## src/rtl/l2_mem_beat_bridge.sv

```systemverilog
// Bridges whole-line L2 memory requests onto a narrow valid/ready beat bus,
// splitting stores into write beats and reassembling load beats into a line.
module l2_mem_beat_bridge #(
    parameter int ADDR_W    = 64,
    parameter int LINE_W    = 128,
    parameter int BEAT_W    = 32,
    parameter int MAX_OUTST = 2
) (
    input  logic              clk,
    input  logic              reset,
    input  logic              mem_req_valid,
    input  logic [ADDR_W-1:0] mem_req_addr,
    input  logic [3:0]        mem_req_opcode,
    input  logic [LINE_W-1:0] mem_req_store_data,
    output logic              mem_rsp_valid,
    output logic [LINE_W-1:0] mem_rsp_load_data,
    output logic              bus_req_valid,
    input  logic              bus_req_ready,
    output logic [ADDR_W-1:0] bus_req_addr,
    output logic              bus_req_we,
    output logic [BEAT_W-1:0] bus_req_wdata,
    input  logic              bus_rsp_valid,
    input  logic [BEAT_W-1:0] bus_rsp_rdata,
    output logic              busy,
    output logic              err
);
    localparam int NBEATS = LINE_W / BEAT_W;
    localparam int IW     = $clog2(NBEATS);
    localparam int CW     = IW + 1;

    localparam logic [CW-1:0]     NB_C       = CW'(NBEATS);
    localparam logic [CW-1:0]     MAX_C      = CW'(MAX_OUTST);
    localparam logic [ADDR_W-1:0] BEAT_BYTES = ADDR_W'(BEAT_W / 8);
    localparam logic [ADDR_W-1:0] LINE_MASK  = ADDR_W'(LINE_W / 8 - 1);
    localparam logic [3:0]        OP_LOAD    = 4'd4;
    localparam logic [3:0]        OP_STORE   = 4'd7;

    typedef enum logic [1:0] {IDLE, ISSUE, DONE} state_t;

    state_t            state;
    logic [ADDR_W-1:0] base;
    logic              is_store;
    logic [LINE_W-1:0] st_data;
    logic [LINE_W-1:0] line_buf;
    logic [LINE_W-1:0] line_next;
    logic [CW-1:0]     iss_cnt;
    logic [CW-1:0]     rsp_cnt;
    logic [CW-1:0]     outst;
    logic [IW-1:0]     iss_idx;
    logic [IW-1:0]     rsp_idx;
    logic              beat_fire;
    logic              rsp_ok;
    logic              rsp_last;

    assign iss_idx = iss_cnt[IW-1:0];
    assign rsp_idx = rsp_cnt[IW-1:0];
    assign outst   = iss_cnt - rsp_cnt;
    assign busy    = (state != IDLE);

    // Beat outputs derive only from registered state, so they stay stable while stalled.
    assign bus_req_valid = (state == ISSUE) && (iss_cnt < NB_C) && (outst < MAX_C);
    assign bus_req_addr  = base + ADDR_W'(iss_idx) * BEAT_BYTES;
    assign bus_req_we    = is_store;
    assign bus_req_wdata = st_data[int'(iss_idx)*BEAT_W +: BEAT_W];

    assign beat_fire = bus_req_valid && bus_req_ready;
    assign rsp_ok    = bus_rsp_valid && (state == ISSUE) && (outst != '0);
    assign rsp_last  = rsp_ok && (rsp_cnt == NB_C - 1'b1);

    always_comb begin
        line_next = line_buf;
        line_next[int'(rsp_idx)*BEAT_W +: BEAT_W] = bus_rsp_rdata;
    end

    always_ff @(posedge clk) begin
        if (rsp_ok && !is_store) begin
            line_buf <= line_next;
        end
    end

    always_ff @(posedge clk) begin
        if (reset) begin
            state             <= IDLE;
            iss_cnt           <= '0;
            rsp_cnt           <= '0;
            base              <= '0;
            is_store          <= 1'b0;
            st_data           <= '0;
            mem_rsp_valid     <= 1'b0;
            mem_rsp_load_data <= '0;
            err               <= 1'b0;
        end else begin
            mem_rsp_valid <= 1'b0;
            // Responses with nothing outstanding are dropped but flagged.
            if (bus_rsp_valid && !rsp_ok) begin
                err <= 1'b1;
            end
            case (state)
                IDLE: begin
                    if (mem_req_valid) begin
                        base     <= mem_req_addr & ~LINE_MASK;
                        is_store <= (mem_req_opcode == OP_STORE);
                        st_data  <= mem_req_store_data;
                        iss_cnt  <= '0;
                        rsp_cnt  <= '0;
                        if (mem_req_opcode == OP_LOAD || mem_req_opcode == OP_STORE) begin
                            state <= ISSUE;
                        end else begin
                            err           <= 1'b1;
                            mem_rsp_valid <= 1'b1;
                            state         <= DONE;
                        end
                    end
                end
                ISSUE: begin
                    if (beat_fire) begin
                        iss_cnt <= iss_cnt + 1'b1;
                    end
                    if (rsp_ok) begin
                        rsp_cnt <= rsp_cnt + 1'b1;
                    end
                    if (rsp_last) begin
                        mem_rsp_valid <= 1'b1;
                        state         <= DONE;
                        if (!is_store) begin
                            mem_rsp_load_data <= line_next;
                        end
                    end
                end
                DONE: begin
                    // Wait for the L2 to drop its request so it is never re-accepted.
                    if (!mem_req_valid) begin
                        state <= IDLE;
                    end
                end
                default: state <= IDLE;
            endcase
        end
    end
endmodule

```

## config.mk

```make
export PLATFORM = asap7
export DESIGN_NAME = l2_mem_beat_bridge
export DESIGN_NICKNAME = d
export VERILOG_FILES = /design/src/rtl/l2_mem_beat_bridge.sv
export SDC_FILE = /design/constraint.sdc
export NUM_CORES = 1
export LEC_CHECK = 0
export BUFFER_PORTS_ARGS = -buffer_cell BUFx4_ASAP7_75t_R
export CAP_MARGIN = 10
export CORE_MARGIN = 1
export CORE_UTILIZATION = 50
export CORNER = TC
export DETAILED_ROUTE_END_ITERATION = 16
export PLACE_DENSITY = 0.75
export SETUP_SLACK_MARGIN = 30.0
export SLEW_MARGIN = 25
export SYNTH_ARGS = -nofsm -noshare
export SYNTH_HDL_FRONTEND = slang
export SYNTH_SLANG_ARGS = --single-unit
```

## constraint.sdc

```tcl
# times in ps, capacitances in fF
create_clock -name clk -period 560 [get_ports clk]
set_input_delay 112 -clock clk [delete_from_list [all_inputs] [get_ports clk]]
set_output_delay 112 -clock clk [all_outputs]
set_load 5 [all_outputs]
```

* Word-level counts from Yosys, hierarchy flattened
Cells that the tools add are included.
Operators by class: $mul 0, multiplexer cells 19, eq/ne operators 10, reductions and logical operators 20, div/mod/pow operators 0, order comparisons 2, bitwise operators 1, $add $sub $neg 5, shift-type cells 3
Operators with widths (count):
- $bwmux W128 | 1
- $shift A32 B33 Y128 const A | 1
- $shiftx A128 B8 Y32 | 1
- $shiftx A32 B33 Y128 | 1
- $add A64 B4 Y64 | 1
- $neg A7 Y33 | 1
- $pmux W3 S2 | 2
- $reduce_and A3 Y1 | 4
- $ne A2 B2 Y1 const B | 5
- $mux W3 | 3
- $eq A4 B3 Y1 const B | 2
- $logic_and A1 B1 Y1 | 8
- $mux W2 | 4
- $mux W1 | 7
- $add A3 B1 Y3 const B | 2
- $pmux W2 S3 | 1
- $reduce_bool A2 Y1 | 2
- $eq A3 B2 Y1 const B | 1
- $lt A3 B2 Y1 const B | 1
- $lt A3 B3 Y1 const B | 1
- $reduce_bool A3 Y1 | 1
- $sub A3 B3 Y3 | 1
- $eq A2 B1 Y1 const B | 1
- $eq A2 B2 Y1 const B | 1
- other kinds (6) | 7
Word-level totals: memories kept 0, flip-flop bits (word level) 455, logic and storage cells 70, input bits 233, latch bits 0, bits in writable memories 0, memory bits (read-only) 0

* Longest topological paths before layout
Gate-level depths: netlist (run 1).
word-level depth 9, mapped depth 9, mapped depth without buffers 7

* Worst setup path before layout (run 1)
No wires, ideal clock.
path kind register to output, start point register iss_cnt[1], end point output port bus_req_valid, arrival 307.4 ps, cell stages (with the launch flop) 8, data required time 448.0 ps, path slack 140.6 ps, path buffers 3, path through DFFHQNx1 BUFx2 BUFx2 INVx1 BUFx3 FAx1 AND2x2 AND3x1
On the way: cells in the longest elaborated chain, start to end 3
RTL lines:
- from (decl) | RTL line 46 | logic [CW-1:0] iss_cnt;
- from (signal assigned) | RTL line 117 | iss_cnt <= iss_cnt + 1'b1;
- $sub A3 B3 Y3 / $lt A3 B3 Y1 (equally long branches) | RTL line 57, 61
- $lt A3 B2 Y1 / $logic_and A1 B1 Y1 (equally long branches) | RTL line 61 | assign bus_req_valid = (state == ISSUE) && (iss_cnt < NB_C) && (outst < MAX_C);
- $logic_and A1 B1 Y1 * | RTL line 61
- to (decl) | RTL line 17 | output logic bus_req_valid,
Every way passes the cells marked *; elsewhere a longest branch is shown, timed or not.

* Final worst setup path (run 1)
start point register iss_cnt[1], end point output port bus_req_wdata[18]
On the way: cells in the longest elaborated chain, start to end 1
RTL lines:
- $shiftx A128 B8 Y32 | RTL line 64 | assign bus_req_wdata = st_data[int'(iss_idx)*BEAT_W +: BEAT_W];
- to (decl) | RTL line 21 | output logic [BEAT_W-1:0] bus_req_wdata,
No other way between the ends.

==> results of run 1 <==
## power breakdown
| group | switching [mW] | internal [mW] |
|---|---|---|
| registers | 0.0216 | 0.947 |
| clock network | 0.319 | 0.349 |
| logic | 0.135 | 0.141 |
| total | 0.475 | 1.44 |
## critical path, delay by kind of cell (launching register included)
kind                   cells  cell delay, ps
buffers and inverters      2              86
flip-flops                 1              72
AND/OR/NAND/NOR            1              51
AO/OA/AOI/OAI              2              38
## per-stage QoR
| step | total power [mW] | setup slack (ps) |
|---|---|---|
| floorplan | 1.177 | 140.6 |
| detailed placement | 1.273 | 139.6 |
| global route | 1.953 | 54.02 |
| finish | 1.912 | 65.40 |
| CTS | 1.918 | 70.19 |
| global placement | 1.270 | 141.0 |
## cell type report
class / count / area (µm²) / area share [%]
clock buffer: 38 / 9.375 / 2.735
tie: 2 / 0.08748 / 0.02552
timing repair buffer: 495 / 50.99 / 14.88
sequential: 423 / 123.4 / 36.01
tap: 178 / 5.190 / 1.514
clock inverter: 4 / 0.5686 / 0.1659
multi-input combinational: 1241 / 138.6 / 40.43
inverter: 331 / 14.55 / 4.245
## path summary, 6_finish.rpt
check,start,endpoint,slack (ps),depth (start not counted)
setup / recovery,iss_cnt[1]$_SDFFE_PP0P_,bus_req_wdata[18],65,5
hold / removal,mem_req_store_data[15],st_data[15]$_SDFFE_PP0P_,52,2
setup reg to reg,rsp_cnt[1]$_SDFFE_PP0P_,mem_rsp_load_data[9]$_SDFFE_PP0P_,127,6
hold reg to reg,line_buf[4]$_DFFE_PP_,line_buf[4]$_DFFE_PP_,53,1
## cell families after synthesis
family / Yosys count / synth area share, %
buffers and inverters: 565 / 11.59
adder cells (fa/ha/maj): 1 / 0.06889
other: 1 / 0.01476
XOR/XNOR: 6 / 0.3346
AND/OR/NAND/NOR: 517 / 16.02
AO/OA/AOI/OAI: 717 / 30.34
flip-flops: 423 / 41.63
## cell usage after synthesis, types with 12 or more instances
library cell	number
NAND2x1	133
BUFx2	198
AND4x1	130
OA211x2	284
AOI221x1	32
OA21x2	37
AO31x2	64
INVx1	330
DFFHQNx1	423
AND3x1	103
OR2x2	125
AOI21x1	32
BUFx6f	14
AOI211x1	37
BUFx3	12
OAI21x1	32
AO21x1	196
## sequential cells by signal (all words and copies together), names as in the netlist
signal	cells
base	60
bus_req_we	1
err	1
iss_cnt	3
line_buf	96
mem_rsp_load_data	128
mem_rsp_valid	1
rsp_cnt	3
st_data	128
state	2
## per-layer routing
| layer | global-route usage, % | vias to the layer above | wire length (µm) | part of all wire (%) |
|---|---|---|---|---|
| M2 | 27.95 | 11960 | 2673 | 35 |
| M4 | 5.134 | 312 | 978 | 13 |
| M6 | 0 | 0 | 2 | 0.026 |
| M3 | 25.27 | 1605 | 3637 | 48 |
| M1 | - | 8265 | - | - |
| M7 | 0 | - | 0 | 0 |
| M5 | 2.935 | 2 | 321 | 4.2 |
==> flow_metrics.tcl, run 1 <==
set metrics [dict create \
    vias 22140 \
    drt-initial-drc-count 686 \
    final_nets 2753 \
    crit_path_max_incr_delay_ps 72 \
    via_per_inst 8.163 \
    cts-root-buf "BUFx8" \
    stdcell_count 2712 \
    endpoint_kind "primary output" \
    slew_headroom_pct 28.71 \
    cts_made_buffers 25 \
    start_util_pct 50.74 \
    coreArea_um2 583.9 \
    path_class "flip-flop to primary output" \
    period_share_pct 88.32 \
    synth_top_cell_by_area "DFFHQNx1" \
    finalHoldViolations 0 \
    power.density_mw_per_mm2 5580 \
    grt.total_usage_pct 12.55 \
    max-cap-violations 0 \
    setup_viol 0 \
    min_period_ps 494.6 \
    port_buffers 455 \
    routedWlPerCell_um 2.807 \
    crit_chain "BUFx6f, OR2x2, OAI21x1, AO21x1, BUFx4" \
    synth_cell_type_count 37 \
    syn-cell-area_um2 296.3 \
    grt_pass1_vias 19840 \
    grt_max_degree 124 \
    holdWs_ps 51.64 \
    fin_tns_setup_ps 0 \
    syn_inst 2230 \
    fin_util_pct 58.70 \
    htree_levels 1 \
    power.leakage_nw 346.3 \
    ios 462 \
    seq_area_frac_synth_pct 41.63 \
    rsz0062_at_grt "no" \
    cts.sink_count 423 \
    vdd_drop_max_mv 3.175 \
    fillers 2813 \
    ys_top_cells_by_area "DFFHQNx1 (42%), OA211x2 (11%), AO21x1 (5.8%)" \
    drive_gt1_share_pct 42.23 \
    cp_slowest_cell "DFFHQNx3" \
    finClkSkew_ps 12.14 \
    gp_congestion 0.5933 \
    place_hpwl_um 5160 \
    cts_tree "built" \
    final_cell_mix "BUFx4 (455), DFFHQNx1 (419), INVx1 (328)" \
    critPathRequiredTime_ps 448 \
    rows 89 \
    drv_slew 0 \
    die_w_um 26.34 \
    grt_pass1_wl_um 11330 \
    worst_pin_slew_ps 228.1 \
    cts_resized 0 \
    ant_nets 0 \
    synth_top_area_share_pct 41.63 \
    status "completed" \
    dieArea_um2 694.0 \
    areaGrowthSynthToFinish_pct 15.68 \
    placedCellCount 2666 \
    crit_path_start_kind "flip-flop" \
    layout_commonest_cell "BUFx4" \
    clk_latency_ps 98 \
    clock_path_buffers 3 \
    postCtsSetupBuffers 0 \
    yosysWarnings 1 \
    crit_fanout 96 \
    gr-total-overflow 0 \
    hp-class "primary input to flip-flop" \
    ys_ff_latch 423 \
    ys.flop_type "DFFHQNx1" \
    dr.pass1.iters 4 \
    fmax_ghz 2.022 \
    clk_pin_slew_ps 18 \
    antenna_cells 0 \
    drc_errors 0 \
    die-height_um 26.34 \
    ctsHoldBuffers 0 \
    dpl_cell_area_um2 332.2 \
    postSynthAreaPerCell_um2 0.1329 \
    routed_wl_um 7612 \
    finalInstanceArea_um2 342.8 \
    critPathArrivalTime_ps 383 \
    synthArstFlopShare_pct 0 \
]
Power figures use the tool's default switching activity.
==> inputs of run 2 (changes only) <==
CORE_ASPECT_RATIO = 1.25   (was unset)
CORE_UTILIZATION = 60   (was 50)
PLACE_DENSITY = 0.87   (was 0.75)
==> run 2 against run 1 <==
The run now ends with max-slew violations unresolved. Core utilization rose by 12 points. Sequential power barely moved. Die area fell by 15%.
==> flow_metrics.tcl, run 2 (synthesis results as in run 1) <==
set metrics [dict create \
    rr_endpoint "base[8]$_SDFFE_PP0P_" \
    fillers 2343 \
    clk_latency_ps 93 \
    vias 22100 \
    path_class "flip-flop to primary output" \
    cts-root-buf "BUFx8" \
    clock_path_buffers 3 \
    holdPathStages 2 \
    gp_congestion 0.5805 \
    finalInstanceArea_um2 341.8 \
    hp-class "primary input to flip-flop" \
    layout_commonest_cell "BUFx4" \
    rsz0062_at_grt "no" \
    slew_headroom_pct -28.09 \
    final_cell_mix "BUFx4 (455), DFFHQNx1 (419), INVx1 (327)" \
    ios 462 \
    period_share_pct 89.31 \
    min_period_ps 500.2 \
    r2r-start "state[1]$_SDFFE_PP0P_" \
    max-cap-violations 0 \
    critPathRequiredTime_ps 448 \
    grt_pass1_wl_um 11140 \
    violations "max-slew violations" \
    htree_levels 1 \
    grt_pass1_vias 20080 \
    routedWlPerCell_um 2.724 \
    cp_slowest_cell "OA211x2" \
    critPathArrivalTime_ps 388 \
    gr-total-overflow 0 \
    ant_nets 0 \
    fin_tns_setup_ps 0 \
    status "finished, violations left" \
    cts_tree "built" \
    finClkSkew_ps 9.185 \
    areaGrowthSynthToFinish_pct 15.37 \
    rows 91 \
    ctsHoldBuffers 0 \
    coreArea_um2 486.9 \
    clk_pin_slew_ps 19 \
    whs_endpoint "mem_rsp_load_data[0]$_SDFFE_PP0P_" \
    dpl_cell_area_um2 332.1 \
    vdd_drop_max_mv 2.792 \
    crit_fanout 35 \
    hold_start "reset" \
    drv_slew 128 \
    worst_slack_ps 59.85 \
    antenna_cells 0 \
    fmax_ghz 1.999 \
    crit_path_start_kind "flip-flop" \
    r2r_slack_ps 126 \
    power_mw 1.885 \
    reg_top3 "mem_rsp_load_data (128), st_data (128), line_buf (96)" \
    worst_pin_slew_ps 409.9 \
    crit_path_max_incr_delay_ps 71 \
    die-height_um 26.85 \
    drt-initial-drc-count 652 \
    grt.total_usage_pct 14.44 \
    cts.sink_count 423 \
    start_util_pct 60.85 \
    pre_cts_slack_ps 95.22 \
    port_buffers 455 \
    die_w_um 21.88 \
    crit_chain "BUFx3, INVx2, OA211x2, AO21x1, BUFx4" \
    drive_gt1_share_pct 42.08 \
    power.leakage_nw 345.5 \
    final_nets 2747 \
    grt_max_degree 153 \
    endpoint_kind "primary output" \
    drc_errors 0 \
    setup_viol 0 \
    dr.pass1.iters 4 \
    reg2regPathDepth 5 \
    routed_wl_um 7377 \
    power.density_mw_per_mm2 5514 \
    cts_made_buffers 22 \
    place_hpwl_um 4955 \
    dieArea_um2 587.3 \
    finalHoldViolations 0 \
    via_per_inst 8.160 \
]
[run 2: cell count changes in the layout (fill, tap and decap cells not counted), moves of 2 or more]
| cell | delta |
|---|---|
| BUFx3 | -4 |
| BUFx4f | -3 |
| BUFx16f | -2 |
| INVx3 | -2 |
| INVx5 | +2 |
[run 2: stage by stage]
stage                     std cells  util [%]  hold WS [ps]
final                          2708     70.20         52.69
after CTS                      2704     70.08         50.00
after global routing           2708     70.20         48.82
after detailed placement       2667     68.21         53.14
after floorplan                2231         -         51.52
after global placement         2667     68.21         52.57
[run 2: area by class of cell]
cell class,count,area (µm²),area share (%)
Timing Repair Buffer,492,50.78,14.86
Clock buffer,34,8.821,2.580
Multi-Input combinational cell,1241,138.6,40.54
Tie cell,2,0.08748,0.02559
Sequential cell,423,123.4,36.11
Tap cell,182,5.307,1.553
Clock inverter,3,0.2770,0.08104
Inverter,331,14.57,4.261
[run 2: worst max-delay path by stage]
stage	from	to	cells after the start
finish	iss_cnt[0]$_SDFFE_PP0P_	bus_req_wdata[6]	5
CTS	iss_cnt[0]$_SDFFE_PP0P_	bus_req_wdata[11]	5
floorplan	iss_cnt[1]$_SDFFE_PP0P_	bus_req_valid	7
global route	iss_cnt[0]$_SDFFE_PP0P_	bus_req_wdata[3]	5
detailed placement	iss_cnt[0]$_SDFFE_PP0P_	bus_req_wdata[11]	5
global placement	iss_cnt[0]$_SDFFE_PP0P_	bus_req_wdata[11]	5
[run 2: worst max-delay path: cells and delay by family (launching register included)]
kind            cells  cell delay, ps
compound gates      2              94
flops               1              55
buf+inv             3             127
[run 2: power breakdown]
| group | total [mW] | internal [mW] | switching, mW |
|---|---|---|---|
| Sequential | 0.967 | 0.945 | 0.0217 |
| Combinational | 0.278 | 0.144 | 0.134 |
| Clock | 0.640 | 0.332 | 0.308 |
[run 2: what timing repair did]
action / in CTS / in global routing
resized for setup: 1 / 0
setup buffers: 0 / 0
setup endpoints to repair: 32 / 0
[run 2: metal layers]
metal	track usage [%]	up-vias	wire, µm	part of all wire [%]
M6	0	0	0	0
M7	0	-	0	0
M4	5.061	259	1032	14
M1	-	8248	-	-
M5	3.564	6	291	3.9
M2	32.20	11890	2433	33
M3	29.58	1698	3619	49
